`src/rtl/display_pkg.sv`:
```
// Shared display types for the framebuffer pixel path.
//   rgb565_t         : framebuffer word {r5, g6, b5}
//   rgb888_t         : stream pixel {r8, g8, b8}
//   streamer_state_e : scan-out controller states
//   rgb565_to_888    : colour expansion by MSB replication
package display_pkg;

  localparam int DEFAULT_WIDTH  = 320;
  localparam int DEFAULT_HEIGHT = 240;

  typedef struct packed {
    logic [4:0] r;
    logic [5:0] g;
    logic [4:0] b;
  } rgb565_t;

  typedef struct packed {
    logic [7:0] r;
    logic [7:0] g;
    logic [7:0] b;
  } rgb888_t;

  typedef enum logic [1:0] {
    IDLE      = 2'd0,
    WAIT_SYNC = 2'd1,
    STREAM    = 2'd2,
    DRAIN     = 2'd3
  } streamer_state_e;

  // Replicating the top bits into the new LSBs maps full-scale to full-scale
  // (0x1F -> 0xFF) and zero to zero, with no multiplier.
  function automatic rgb888_t rgb565_to_888(input rgb565_t p);
    rgb888_t q;
    q.r = {p.r, p.r[4:2]};
    q.g = {p.g, p.g[5:4]};
    q.b = {p.b, p.b[4:2]};
    return q;
  endfunction

endpackage

```
`src/rtl/sync_fifo.sv`:
```
// Single-clock FIFO with the head entry visible combinationally.
//   clk_i, rst_i : clock, synchronous active-high reset (empties the FIFO)
//   push_i       : write data_i (ignored when full unless popping too)
//   pop_i        : remove the head entry (ignored when empty)
//   data_o       : head entry, valid while empty_o is low
//   empty_o      : no entries
//   full_o       : DEPTH entries
//   count_o      : number of entries, 0..DEPTH
module sync_fifo #(
  parameter int WIDTH_BITS = 16,
  parameter int DEPTH      = 4,
  localparam int PTR_W     = $clog2(DEPTH),
  localparam int CNT_W     = PTR_W + 1
) (
  input  logic                  clk_i,
  input  logic                  rst_i,
  input  logic                  push_i,
  input  logic [WIDTH_BITS-1:0] data_i,
  input  logic                  pop_i,
  output logic [WIDTH_BITS-1:0] data_o,
  output logic                  empty_o,
  output logic                  full_o,
  output logic [CNT_W-1:0]      count_o
);

  logic [WIDTH_BITS-1:0] mem_q [DEPTH];
  logic [PTR_W-1:0]      wr_ptr_q, wr_ptr_d;
  logic [PTR_W-1:0]      rd_ptr_q, rd_ptr_d;
  logic [CNT_W-1:0]      count_q,  count_d;
  logic                  do_push, do_pop;

  assign empty_o = (count_q == '0);
  assign full_o  = (count_q == CNT_W'(DEPTH));
  assign count_o = count_q;
  assign data_o  = mem_q[rd_ptr_q];

  assign do_pop  = pop_i && !empty_o;
  assign do_push = push_i && (!full_o || do_pop);

  // DEPTH is a power of two, so the pointers wrap by plain overflow.
  always_comb begin
    wr_ptr_d = wr_ptr_q;
    rd_ptr_d = rd_ptr_q;
    count_d  = count_q;
    if (do_push) wr_ptr_d = wr_ptr_q + PTR_W'(1);
    if (do_pop)  rd_ptr_d = rd_ptr_q + PTR_W'(1);
    count_d = count_q + CNT_W'(do_push) - CNT_W'(do_pop);
  end

  // NOTE: sequential state is written with <= so every register samples the
  // pre-edge values; blocking assignments here would create ordering races.
  always_ff @(posedge clk_i) begin
    if (rst_i) begin
      wr_ptr_q <= '0;
      rd_ptr_q <= '0;
      count_q  <= '0;
    end else begin
      wr_ptr_q <= wr_ptr_d;
      rd_ptr_q <= rd_ptr_d;
      count_q  <= count_d;
    end
  end

  // NOTE: the storage array has no reset; count_q alone says which entries
  // are live, and leaving it unreset lets it map onto plain RAM/flops.
  always_ff @(posedge clk_i) begin
    if (do_push) mem_q[wr_ptr_q] <= data_i;
  end

endmodule

```
`src/rtl/fb_pixel_streamer.sv`:
```
// Scans one framebuffer frame out of a 1-cycle-latency RAM per toggle of the
// display's frame index and presents it as an RGB888 valid/ready stream.
//   clk_i, rst_i   : clock, synchronous active-high reset
//   enable_i       : allows new frames to start
//   frame_idx_i    : each toggle requests one frame
//   fb_rd_en_o     : framebuffer read strobe
//   fb_addr_o      : framebuffer word address (0 when not reading)
//   fb_rdata_i     : RGB565 word, valid one cycle after fb_rd_en_o
//   pixel_valid_o  : pixel available
//   pixel_ready_i  : sink accepts pixel
//   pixel_data_o   : {R8, G8, B8}
//   busy_o         : a frame is being read or drained
//   frame_done_o   : pulse when the last pixel of a frame is accepted
//   overrun_o      : sticky, a toggle arrived while busy
module fb_pixel_streamer
  import display_pkg::*;
#(
  parameter int WIDTH      = DEFAULT_WIDTH,
  parameter int HEIGHT     = DEFAULT_HEIGHT,
  parameter int ADDR_W     = 17,
  parameter int FB_BASE    = 0,
  parameter int FIFO_DEPTH = 4
) (
  input  logic              clk_i,
  input  logic              rst_i,
  input  logic              enable_i,
  input  logic              frame_idx_i,
  output logic              fb_rd_en_o,
  output logic [ADDR_W-1:0] fb_addr_o,
  input  logic [15:0]       fb_rdata_i,
  output logic              pixel_valid_o,
  input  logic              pixel_ready_i,
  output logic [23:0]       pixel_data_o,
  output logic              busy_o,
  output logic              frame_done_o,
  output logic              overrun_o
);

  localparam int NPIX   = WIDTH * HEIGHT;
  localparam int CNT_W  = $clog2(NPIX + 1);
  localparam int FCNT_W = $clog2(FIFO_DEPTH) + 1;
  localparam longint unsigned FB_END = longint'(FB_BASE) + longint'(NPIX);

  if (FB_END > (64'd1 << ADDR_W)) begin : g_addr_range_check
    $error("fb_pixel_streamer: FB_BASE + WIDTH*HEIGHT exceeds 2**ADDR_W");
  end
  if ((FIFO_DEPTH < 2) || ((FIFO_DEPTH & (FIFO_DEPTH - 1)) != 0)) begin : g_depth_check
    $error("fb_pixel_streamer: FIFO_DEPTH must be a power of two >= 2");
  end

  streamer_state_e   state_q, state_d;
  logic              frame_idx_q;
  logic [ADDR_W-1:0] rd_addr_q, rd_addr_d;
  logic [CNT_W-1:0]  rd_cnt_q,  rd_cnt_d;
  logic              inflight_q;
  logic              overrun_q, overrun_d;

  logic              tog, busy, issue, pop, last_xfer, done;
  logic              fifo_empty, fifo_full;
  logic [FCNT_W-1:0] fifo_count, occ_after_pop;
  logic              credit_ok, more_to_read;
  rgb565_t           head;

  sync_fifo #(
    .WIDTH_BITS (16),
    .DEPTH      (FIFO_DEPTH)
  ) u_fifo (
    .clk_i   (clk_i),
    .rst_i   (rst_i),
    .push_i  (inflight_q),
    .data_i  (fb_rdata_i),
    .pop_i   (pop),
    .data_o  (head),
    .empty_o (fifo_empty),
    .full_o  (fifo_full),
    .count_o (fifo_count)
  );

  assign tog  = frame_idx_i ^ frame_idx_q;
  assign busy = (state_q == STREAM) || (state_q == DRAIN);
  assign pop  = !fifo_empty && pixel_ready_i;

  // Credit counts the in-flight read as already occupying a slot and frees
  // the slot being popped this cycle, so a full FIFO can refill back-to-back.
  assign occ_after_pop = fifo_count - FCNT_W'(pop);
  assign credit_ok     = ({1'b0, occ_after_pop} + (FCNT_W + 1)'(inflight_q))
                         < (FCNT_W + 1)'(FIFO_DEPTH);
  assign more_to_read  = rd_cnt_q < CNT_W'(NPIX);

  // Last pixel of the frame: nothing left in flight and one entry leaving.
  assign last_xfer = pop && !inflight_q && (fifo_count == FCNT_W'(1));

  // NOTE: every signal driven here gets a default before the case, so no path
  // leaves one unassigned and no latch is inferred.
  always_comb begin
    state_d   = state_q;
    rd_addr_d = rd_addr_q;
    rd_cnt_d  = rd_cnt_q;
    issue     = 1'b0;
    done      = 1'b0;
    overrun_d = overrun_q | (tog & busy);
    unique case (state_q)
      IDLE: begin
        if (enable_i) state_d = WAIT_SYNC;
      end
      WAIT_SYNC: begin
        if (!enable_i) begin
          state_d = IDLE;
        end else if (tog) begin
          state_d   = STREAM;
          rd_addr_d = ADDR_W'(FB_BASE);
          rd_cnt_d  = '0;
        end
      end
      STREAM: begin
        issue = credit_ok && more_to_read;
        if (issue) begin
          rd_addr_d = rd_addr_q + ADDR_W'(1);
          rd_cnt_d  = rd_cnt_q + CNT_W'(1);
        end
        if (rd_cnt_d == CNT_W'(NPIX)) state_d = DRAIN;
      end
      DRAIN: begin
        if (last_xfer) begin
          done    = 1'b1;
          state_d = enable_i ? WAIT_SYNC : IDLE;
        end
      end
      default: state_d = IDLE;
    endcase
  end

  always_ff @(posedge clk_i) begin
    frame_idx_q <= frame_idx_i;
    if (rst_i) begin
      state_q    <= IDLE;
      rd_addr_q  <= '0;
      rd_cnt_q   <= '0;
      inflight_q <= 1'b0;
      overrun_q  <= 1'b0;
    end else begin
      state_q    <= state_d;
      rd_addr_q  <= rd_addr_d;
      rd_cnt_q   <= rd_cnt_d;
      inflight_q <= issue;
      overrun_q  <= overrun_d;
    end
  end

  assign fb_rd_en_o    = issue;
  assign fb_addr_o     = issue ? rd_addr_q : '0;
  assign pixel_valid_o = !fifo_empty;
  assign pixel_data_o  = rgb565_to_888(head);
  assign busy_o        = busy;
  assign frame_done_o  = done;
  assign overrun_o     = overrun_q;

  // The credit rule must keep a returning read from landing on a full FIFO.
  a_no_overflow: assert property (@(posedge clk_i) disable iff (rst_i)
    !(inflight_q && fifo_full && !pop));

endmodule

```
`config.mk`:
```
export PLATFORM = asap7
export DESIGN_NAME = fb_pixel_streamer
export DESIGN_NICKNAME = d
export VERILOG_FILES = /design/src/rtl/display_pkg.sv /design/src/rtl/sync_fifo.sv /design/src/rtl/fb_pixel_streamer.sv
export SDC_FILE = /design/constraint.sdc
export NUM_CORES = 1
export LEC_CHECK = 0
export ABC_CLOCK_PERIOD_IN_PS = 270
export BUFFER_PORTS_ARGS = -buffer_cell BUFx4_ASAP7_75t_R
export CORE_ASPECT_RATIO = 0.8
export CORE_MARGIN = 2.5
export CORE_UTILIZATION = 50
export CORNER = BC
export DETAILED_ROUTE_END_ITERATION = 8
export PLACE_DENSITY = 0.77
export SLEW_MARGIN = 10
export SYNTH_ARGS = -nofsm -noshare
export SYNTH_HDL_FRONTEND = slang
export SYNTH_HIERARCHICAL = 1
export SYNTH_MINIMUM_KEEP_SIZE = 0
export SYNTH_SLANG_ARGS = --single-unit
```
`constraint.sdc`:
```
# times in ps, capacitances in fF
create_clock -name clk_i -period 270 [get_ports clk_i]
set_input_delay 27 -clock clk_i [delete_from_list [all_inputs] [get_ports clk_i]]
set_output_delay 27 -clock clk_i [all_outputs]
set_load 5 [all_outputs]
```
==> impl_metrics.py, run 1 <==
metrics = {
    "drt": {
        "drt_iter0_drc": 162,
        "post_drt_wl_per_cell_um": 2.096,
        "via_count": 6707,
        "drt-total-wl_um": 1943,
        "dr.pass1.iters": 4,
        "ant_nets": 0,
        "viasPerCell": 7.235,
        "drc": 0,
    },
    "clocking": {
        "path_clk_slew_ps": 27,
        "clkSinkCount": 112,
        "clockBufferDepth": 2,
        "cts_tree": "built",
        "cts_buffers": 9,
        "htreeDepth": 3,
        "clock_latency_ps": 54,
        "clock-root-buffer": "BUFx4",
    },
    "outcome": {
        "violations": "setup timing",
        "status": "finished with violations",
    },
    "cells_and_area": {
        "multi_input_area_um2": 50.46,
        "filler_cell_count": 817,
        "finish.instance_area_um2": 109.1,
        "fin_util_pct": 63.04,
        "final_cells": 927,
        "area_growth_pct": 21.72,
        "drive_gt1_share_pct": 41.26,
        "antenna_cells": 0,
        "final_nets": 858,
        "regArea_um2": 32.69,
    },
    "worst_setup_path": {
        "cp_top_family": "simple AND/OR/NAND/NOR gates",
        "cp_cell_sequence": "AND3x4 > BUFx6f > OA211x2 > OA21x2 > OR4x1 > BUFx6f > BUFx12f > NOR2x2 > BUFx6f",
        "required_ps": 243,
        "cp_slowest_cell": "DFFHQNx1",
        "worstPathArrival_ps": 280,
        "crit_buf_inv": 4,
        "crit_top_cell": "BUFx6f",
        "cp-end-kind": "output pin",
        "slowest_delay_ps": 47,
        "path_class": "reg -> out",
        "cp_max_fo": 8,
        "worstSetupStartpointType": "flop",
    },
    "floorplan": {
        "core_area_um2": 173.0,
        "num_rows": 43,
        "die_h_um": 16.97,
        "io-pin-count": 67,
        "start_util_pct": 51.79,
        "die_w_um": 19.97,
        "dieArea_um2": 338.9,
    },
    "power": {
        "power.leakage_nw": 77.13,
        "switching_share_pct": 31.61,
        "p_comb_share_pct": 28.4,
        "p_int_w": 0.001090,
        "pwr-share-clk_pct": 25.3,
        "ir_drop_mv": 9.356,
        "pwr-share-seq_pct": 46.2,
        "cellPowerDensity_nw_per_um2": 14610,
        "p_sw_w": 0.0005037,
    },
    "timing": {
        "setup_violations": 31,
        "worst_slew_pin_slew_ps": 90.97,
        "fmaxAchievable_mhz": 3262,
        "maxSlewHeadroom_pct": 71.57,
        "rsz0062_at_grt": "true",
        "drv_slew": 0,
        "period_share_pct": 113.6,
        "fin_crit_ps": 306.6,
        "postLayoutSetupSlackWorst_ps": -36.59,
        "skew_ps": 5.649,
        "final_hold_viol_count": 0,
    },
    "place": {
        "dp.cells": 871,
        "placed_area_um2": 100.5,
        "io_buffers": 66,
        "gp_congestion": 0.5695,
        "hpwl_um": 1363,
    },
    "min_path": {
        "hp-class": "in -> reg",
    },
    "global_routing": {
        "grt-ovfl-total": 0,
        "grt_pass1_vias": 6247,
        "grt_pass1_wl_um": 3028,
        "grt_max_degree": 65,
        "grt_usage_pct": 6.680,
    },
    "yosys": {
        "synthCells": 723,
        "synth_nets": 745,
        "postSynthAreaPerCell_um2": 0.1240,
        "syn_area_um2": 89.62,
        "yosysWarnings": 33,
    },
    "job": {
        "maxCapViolCount": 0,
    },
}
-- cells in the final DEF, fill, tap and decap left out, types with 3 or more instances in the layout --
cell type,instances
BUFx4,56
BUFx3,50
AOI21x1,10
OR5x1,8
BUFx6f,28
AOI211x1,5
XOR2x2,7
OAI21x1,11
BUFx12f,5
AND4x1,3
OA21x2,65
AND3x1,31
DFFHQNx1,110
XNOR2x2,12
AO31x2,4
AO211x2,3
AOI221x1,3
INVx1,83
OA211x2,22
NOR2x2,14
AND2x2,15
AND2x4,5
OR3x1,43
AO21x1,56
NAND2x1,66
NOR2x1,31
OR2x2,9
OAI22x1,4
OR4x1,17
BUFx2,20
AO21x2,9
-- per-stage QoR --
stage                     setup WS (ps)  power [W]  hold slack [ps]  TNS [ps]
after floorplan                  -14.78   0.001082            17.80    -300.2
after global placement            6.747   0.001200            35.11         0
after detailed placement          3.016   0.001206            35.40         0
after CTS                        -36.73   0.001598           0.5857    -593.0
after global routing             -45.15   0.001634            1.284    -933.1
final                            -36.59   0.001594            4.968    -701.6
-- power groups by stage --
stage | Combinational, W | Clock, W | Sequential [W]
final | 0.000453 | 0.000403 | 0.000737
after global routing | 0.000472 | 0.000422 | 0.000741
after CTS | 0.000456 | 0.000405 | 0.000737
after global placement | 0.000441 | 0 | 0.000760
after detailed placement | 0.000444 | 0 | 0.000761
after floorplan | 0.000325 | 0 | 0.000757
-- worst reg2reg max path, stage by stage, from the launching register on --
cell	delay (ps)
DFFHQNx1	47
AND3x4	28
BUFx6f	13
OA211x2	23
OA21x2	19
OR4x1	32
BUFx6f	19
BUFx3	17
BUFx4f	13
AOI211x1	19
AND5x1	34
AO21x1	13
-- final timing paths --
check / slack [ps] / cells after the start / startpoint / end
min: 5 / 3 / fb_rdata_i[10] / u_fifo/mem_q[0][10]$_DFFE_PP_
min reg2reg: 45 / 1 / rd_addr_q[8]$_SDFFE_PP0P_ / rd_addr_q[8]$_SDFFE_PP0P_
max reg2reg: -16 / 11 / u_fifo/count_o[0]$_SDFF_PP0_ / rd_addr_q[10]$_SDFFE_PP0P_
max: -37 / 9 / u_fifo/count_o[0]$_SDFF_PP0_ / fb_addr_o[3]
-- flip-flops by register name (all words and copies together), names as in the netlist, named ones only --
register,count
rd_cnt_q,17
overrun_o,1
rd_addr_q,17
u_fifo/wr_ptr_q,2
u_fifo/rd_ptr_q,2
u_fifo/mem_q,64
state_q,2
u_fifo/count_o,3
inflight_q,1
frame_idx_q,1
-- repair_timing --
item / 4_1_cts / 5_1_grt
setup buffers: 8 / 12
endpoints found under the hold margin: 41 / 1
hold buffers: 19 / 1
gates cloned: 0 / 1
endpoints found under the setup margin: 19 / 40
pin swaps: 8 / 22
gates resized for setup: 53 / 16
-- layer usage --
metal / track usage, % / vias to the layer above / wire length [µm]
M6: 0 / 0 / 0
M1: - / 2667 / -
M3: 13.60 / 407 / 938
M7: 0 / - / 0
M4: 3.327 / 50 / 227
M5: 1.168 / 0 / 44
M2: 14.21 / 3583 / 732
-- layout make-up --
| cell class | instances | share of cell area [%] |
|---|---|---|
| clock inverter | 6 | 1.377 |
| multi-input combinational | 474 | 46.26 |
| clock buffer | 10 | 1.243 |
| timing repair buffer | 154 | 15.36 |
| sequential | 112 | 29.97 |
| inverter | 85 | 3.502 |
| tap | 86 | 2.299 |
No activity file was read; power rests on OpenSTA's default activity.
==> inputs of run 2 (changes only) <==
PLACE_DENSITY = 0.74   (was 0.77)
==> run 2 against run 1 <==
Against the previous run:
- the run still ends with setup timing unresolved
- count of clock-buffer cells in the layout increased by 1
- via count decreased by 0.54%
- routed wire length decreased by 4.0%
- setup slack improved by 8.0 ps
- die area unchanged
- largest power group unchanged
==> impl_metrics.py, run 2 (synthesized netlist as in run 1, its figures left out) <==
metrics = {
    "global_routing": {
        "grt_usage_pct": 6.561,
        "grt-ovfl-total": 0,
        "grt_pass1_vias": 6038,
        "grt_pass1_wl_um": 2979,
        "grt_max_degree": 32,
    },
    "floorplan": {
        "die_h_um": 16.97,
        "die_w_um": 19.97,
        "start_util_pct": 51.79,
        "core_area_um2": 173.0,
        "dieArea_um2": 338.9,
        "io-pin-count": 67,
        "num_rows": 43,
    },
    "timing": {
        "setup_violations": 36,
        "skew_ps": 4.391,
        "final_hold_viol_count": 0,
        "maxSlewHeadroom_pct": 69.97,
        "period_share_pct": 110.6,
        "setup-tns-final_ps": -683.6,
        "fin_crit_ps": 298.6,
        "worst_slew_pin_slew_ps": 96.09,
        "rsz0062_at_grt": "true",
        "drv_slew": 0,
        "fmaxAchievable_mhz": 3349,
        "postLayoutSetupSlackWorst_ps": -28.61,
    },
    "place": {
        "io_buffers": 66,
        "hpwl_um": 1349,
        "gp_congestion": 0.5710,
        "placed_area_um2": 99.92,
    },
    "cells_and_area": {
        "area_growth_pct": 17.88,
        "final_cell_mix": "DFFHQNx1, INVx1, NAND2x1, OA21x2",
        "largestRegisters": "u_fifo/mem_q: 64 flops, rd_addr_q: 17 flops, rd_cnt_q: 17 flops",
        "finish.instance_area_um2": 105.6,
        "largest_register_ffs": 64,
        "fin_util_pct": 61.05,
        "antenna_cells": 0,
        "regMostFlops": "u_fifo/mem_q",
        "drive_gt1_share_pct": 40.46,
        "final_nets": 845,
        "final_common_cell": "DFFHQNx1",
        "filler_cell_count": 850,
    },
    "drt": {
        "drc": 0,
        "drt_iter0_drc": 109,
        "viasPerCell": 7.299,
        "wl_m4_um": 199,
        "wl_m2_um": 729,
        "drt-total-wl_um": 1865,
        "ant_nets": 0,
        "dr.pass1.iters": 4,
        "post_drt_wl_per_cell_um": 2.040,
        "via_count": 6671,
        "wl_m3_um": 888,
    },
    "worst_setup_path": {
        "crit_buf_inv": 4,
        "required_ps": 243,
        "cp-end-kind": "output pin",
        "cp_slowest_cell": "DFFHQNx2",
        "worstSetupStartpointType": "flop",
        "cp_cell_sequence": "AND3x4 > INVx4 > AND4x2 > XOR2x2 > OR4x1 > BUFx6f > BUFx12f > NOR2x2 > BUFx6f",
        "slowest_delay_ps": 49,
        "cp_top_family": "simple AND/OR/NAND/NOR gates",
        "worstPathArrival_ps": 272,
        "cp_max_fo": 8,
        "path_class": "reg -> out",
        "crit_top_cell": "BUFx6f",
    },
    "power": {
        "cellPowerDensity_nw_per_um2": 14630,
        "p_total_w": 0.001546,
        "p_comb_share_pct": 29.1,
        "power.leakage_nw": 72.66,
        "ir_drop_mv": 8.160,
        "pwr-share-clk_pct": 23.3,
        "p_int_w": 0.001061,
        "pwr-share-seq_pct": 47.6,
        "switching_share_pct": 31.35,
        "p_sw_w": 0.0004846,
    },
    "clocking": {
        "clock-root-buffer": "BUFx4",
        "clkSinkCount": 112,
        "htreeDepth": 3,
        "cts_buffers": 9,
        "path_clk_slew_ps": 25,
        "clock_latency_ps": 52,
        "clockBufferDepth": 2,
        "cts_tree": "built",
    },
    "outcome": {
        "violations": "setup timing",
        "status": "finished with violations",
    },
    "job": {
        "maxCapViolCount": 0,
    },
    "min_path": {
        "hp-class": "in -> reg",
    },
}
==> run 2: cell count changes in the layout (fill, tap and decap cells not counted), sizes merged <==
cell	delta
BUF	-13
CKINVDC	-4
INV	+4
==> run 2: cell type report <==
class	count	area, µm²	share of cell area, %
repair buffers	140	14.32	13.55
flip-flops and latches	112	32.69	30.94
clock buffers	11	1.225	1.159
inverters	85	3.835	3.630
multi-input cells	474	50.40	47.71
repair inverters	1	0.08748	0.08280
well taps	86	2.508	2.374
clock inverters	5	0.5832	0.5520
==> run 2: timing repair <==
item | 4_1_cts | 5_1_grt
setup buffers | 8 | 3
pin swaps | 6 | 3
hold buffers | 19 | 0
gates resized for setup | 51 | 5
gates cloned | 1 | 0
endpoints found under the hold margin | 42 | 0
endpoints found under the setup margin | 19 | 40
==> run 2: worst paths after layout <==
check,startpoint,endpoint,slack [ps],cells past startpoint
worst max register to register,u_fifo/count_o[1]$_SDFF_PP0_,rd_addr_q[10]$_SDFFE_PP0P_,-27,12
worst min register to register,u_fifo/mem_q[0][5]$_DFFE_PP_,u_fifo/mem_q[0][5]$_DFFE_PP_,45,2
worst max-delay path,u_fifo/count_o[1]$_SDFF_PP0_,fb_addr_o[7],-29,9
worst min-delay path,frame_idx_i,frame_idx_q$_DFF_P_,3,3
==> run 2: metal layers <==
metal	share of wire (%)	global-route usage, %
M7	0	0
M4	11	2.718
M6	0	0
M5	2.6	1.406
M2	39	14.63
M3	48	12.99
==> run 2: power groups by stage <==
stage          clock [W]  combinational (W)  sequential [W]
2_1_floorplan          0           0.000325        0.000757
3_3_place_gp           0           0.000439        0.000760
3_5_place_dp           0           0.000442        0.000761
4_1_cts         0.000364           0.000455        0.000736
5_1_grt         0.000381           0.000467        0.000739
6_report        0.000360           0.000450        0.000736
==> run 2: through the flow <==
step / hold WS, ps / worst slack (ps) / std cells
floorplan: 17.80 / -14.78 / 723
global placement: 35.37 / -0.1493 / 868
detailed placement: 35.38 / -2.810 / 868
CTS: 1.314 / -28.24 / 912
global route: 0.1638 / -38.16 / 914
finish: 2.769 / -28.61 / 914
==> run 2: worst reg2reg max path: cells and delay by family (launching register included) <==
kind | cells | stage delay, ps
xor gates and xnor gates | 1 | 22
DFF | 1 | 49
AOI/OAI and AO/OA | 2 | 33
and+or+nand+nor | 4 | 111
buffers and inverters | 5 | 75
==> inputs of run 3 (changes only) <==
CORE_UTILIZATION = 40   (was 50)
PLACE_DENSITY = unset   (was 0.74)
==> run 3 against run 2 <==
Against the previous run:
- the run still ends with setup timing unresolved
- clock skew rose by 2.3 ps
- maximum frequency shrank 2.0%
- combinational power about the same
- non-clock buffer count rose by 8
- hold slack improved by 1.6 ps
- sequential share of layout area down 0.52 points
- sequential power about the same
- cell count is 1.9% higher
- count of clock-buffer cells in the layout is 1 lower
- largest cell class unchanged
- highest routed layer unchanged
==> impl_metrics.py, run 3 (synthesized netlist as in run 1, its figures left out) <==
metrics = {
    "outcome": {
        "status": "finished with violations",
        "violations": "setup timing",
    },
    "worst_setup_path": {
        "reg2reg_from": "u_fifo/count_o[2]$_SDFF_PP0_",
        "cp_max_fo": 5,
        "cp_cell_sequence": "AND3x4 > INVx4 > AND4x2 > XOR2x2 > OR4x2 > BUFx6f > BUFx12f > NOR2x2 > BUFx6f",
        "worstPathArrival_ps": 278,
        "rr_worst_depth": 11,
        "cp-end-kind": "output pin",
        "crit_top_cell": "BUFx6f",
        "slowest_delay_ps": 47,
        "required_ps": 243,
        "rrSetupSlack_ps": -13,
        "r2r-end": "rd_addr_q[10]$_SDFFE_PP0P_",
        "cp_slowest_cell": "DFFHQNx1",
        "worstSetupStartpointType": "flop",
        "path_class": "reg -> out",
    },
    "clocking": {
        "cts_buffers": 9,
        "cts_tree": "built",
        "htreeDepth": 3,
        "clkSinkCount": 112,
        "clockBufferDepth": 2,
        "path_clk_slew_ps": 29,
        "clock-root-buffer": "BUFx4",
        "clock_latency_ps": 55,
    },
    "cells_and_area": {
        "final_common_cell": "DFFHQNx1",
        "regMostFlops": "u_fifo/mem_q",
        "area_growth_pct": 19.91,
        "final_cell_mix": "DFFHQNx1, INVx1, NAND2x1",
        "regArea_um2": 32.69,
        "largestRegisters": "u_fifo/mem_q: 64 flops, rd_addr_q: 17 flops, rd_cnt_q: 17 flops",
        "largest_register_ffs": 64,
        "multi_input_area_um2": 50.34,
        "antenna_cells": 0,
        "fin_util_pct": 49.70,
        "final_nets": 852,
        "filler_cell_count": 1074,
        "drive_gt1_share_pct": 40.84,
    },
    "drt": {
        "post_drt_wl_per_cell_um": 2.055,
        "wl_m3_um": 899,
        "via_count": 6483,
        "ant_nets": 0,
        "dr.pass1.iters": 3,
        "drt-total-wl_um": 1913,
        "wl_m2_um": 843,
        "drc": 0,
        "viasPerCell": 6.963,
        "wl_m4_um": 119,
        "drt_iter0_drc": 105,
    },
    "min_path": {
        "hold_depth": 3,
        "min_to": "u_fifo/mem_q[0][8]$_DFFE_PP_",
        "hold_path_startpoint": "fb_rdata_i[8]",
        "hp-class": "in -> reg",
    },
    "floorplan": {
        "num_rows": 48,
        "start_util_pct": 41.44,
        "dieArea_um2": 399.7,
        "die_h_um": 18.39,
        "io-pin-count": 67,
        "die_w_um": 21.74,
        "core_area_um2": 216.3,
    },
    "power": {
        "ir_drop_mv": 7.989,
        "p_sw_w": 0.0005091,
        "p_int_w": 0.001094,
        "cellPowerDensity_nw_per_um2": 14910,
        "switching_share_pct": 31.77,
        "p_comb_share_pct": 28.1,
        "pwr-share-clk_pct": 26.0,
        "power.leakage_nw": 73.93,
        "pwr-share-seq_pct": 45.9,
    },
    "timing": {
        "rsz0062_at_grt": "true",
        "drv_slew": 0,
        "maxSlewHeadroom_pct": 71.41,
        "period_share_pct": 112.8,
        "setup_violations": 27,
        "fin_crit_ps": 304.6,
        "postLayoutSetupSlackWorst_ps": -34.62,
        "final_hold_viol_count": 0,
        "worst_slew_pin_slew_ps": 91.50,
        "fmaxAchievable_mhz": 3283,
        "skew_ps": 6.649,
    },
    "place": {
        "dp_slack_ps": 3.627,
        "io_buffers": 66,
        "hpwl_um": 1393,
        "gp_congestion": 0.5519,
    },
    "global_routing": {
        "grt_pass1_vias": 5999,
        "grt-ovfl-total": 0,
        "grt_pass1_wl_um": 3013,
        "grt_max_degree": 50,
        "grt_usage_pct": 5.679,
    },
    "job": {
        "maxCapViolCount": 0,
    },
}
## run 3: worst max-delay path by stage
stage / start / to / slack, ps / cells after the start
2_1_floorplan: u_fifo/count_o[1]$_SDFF_PP0_ / state_q[0]$_SDFFE_PP0P_ / -15 / 10
3_3_place_gp: u_fifo/count_o[1]$_SDFF_PP0_ / rd_addr_q[1]$_SDFFE_PP0P_ / 5 / 9
3_5_place_dp: u_fifo/count_o[0]$_SDFF_PP0_ / rd_addr_q[10]$_SDFFE_PP0P_ / 4 / 9
4_1_cts: u_fifo/count_o[0]$_SDFF_PP0_ / fb_addr_o[6] / -35 / 9
5_1_grt: u_fifo/count_o[0]$_SDFF_PP0_ / fb_addr_o[6] / -43 / 9
6_report: u_fifo/count_o[0]$_SDFF_PP0_ / fb_addr_o[6] / -35 / 9
## run 3: layer usage
| layer | track usage [%] | vias up | share of wire [%] |
|---|---|---|---|
| M1 | - | 2656 | - |
| M2 | 13.37 | 3490 | 44 |
| M3 | 11.17 | 276 | 47 |
| M4 | 1.600 | 61 | 6.2 |
| M5 | 1.323 | 0 | 2.7 |
| M6 | 0 | 0 | 0 |
| M7 | 0 | - | 0 |
## run 3: power by group through the flow
stage	Combinational, W	Clock (W)	Sequential [W]
2_1_floorplan	0.000325	0	0.000757
3_3_place_gp	0.000443	0	0.000760
3_5_place_dp	0.000445	0	0.000760
4_1_cts	0.000455	0.000423	0.000736
5_1_grt	0.000469	0.000440	0.000739
6_report	0.000450	0.000417	0.000736
## run 3: metrics by stage
stage	power, W	std cells	hold slack (ps)	TNS (ps)	instance area [µm²]
finish	0.001603	931	4.327	-590.7	107.5
detailed placement	0.001206	886	35.14	0	101.3
floorplan	0.001082	723	17.80	-300.2	90.85
CTS	0.001615	927	0.3643	-563.1	107.1
global route	0.001648	931	0.9529	-809.1	107.5
global placement	0.001203	886	35.06	0	101.3
## run 3: worst max-delay path: cells and delay by family (launching register included)
| family | cells | cell delay [ps] |
|---|---|---|
| AND/OR/NAND/NOR | 4 | 100 |
| buffers and inverters | 4 | 53 |
| flip-flops | 1 | 47 |
| XOR/XNOR | 1 | 21 |
## run 3: cell type report
cell class / instances / share of cell area, %
tap: 96 / 2.605
clock buffer: 10 / 1.262
clock inverter: 6 / 1.370
sequential: 112 / 30.42
multi-input combinational: 474 / 46.85
inverter: 85 / 3.527
timing repair buffer: 148 / 13.97
## run 3: timing repair
action | 4_1_cts | 5_1_grt
gates resized for setup | 37 | 4
cloned | 1 | 0
setup endpoints to repair | 19 | 30
pin swaps | 6 | 6
setup buffers | 5 | 5
hold buffers | 19 | 1
hold endpoints to repair | 40 | 1
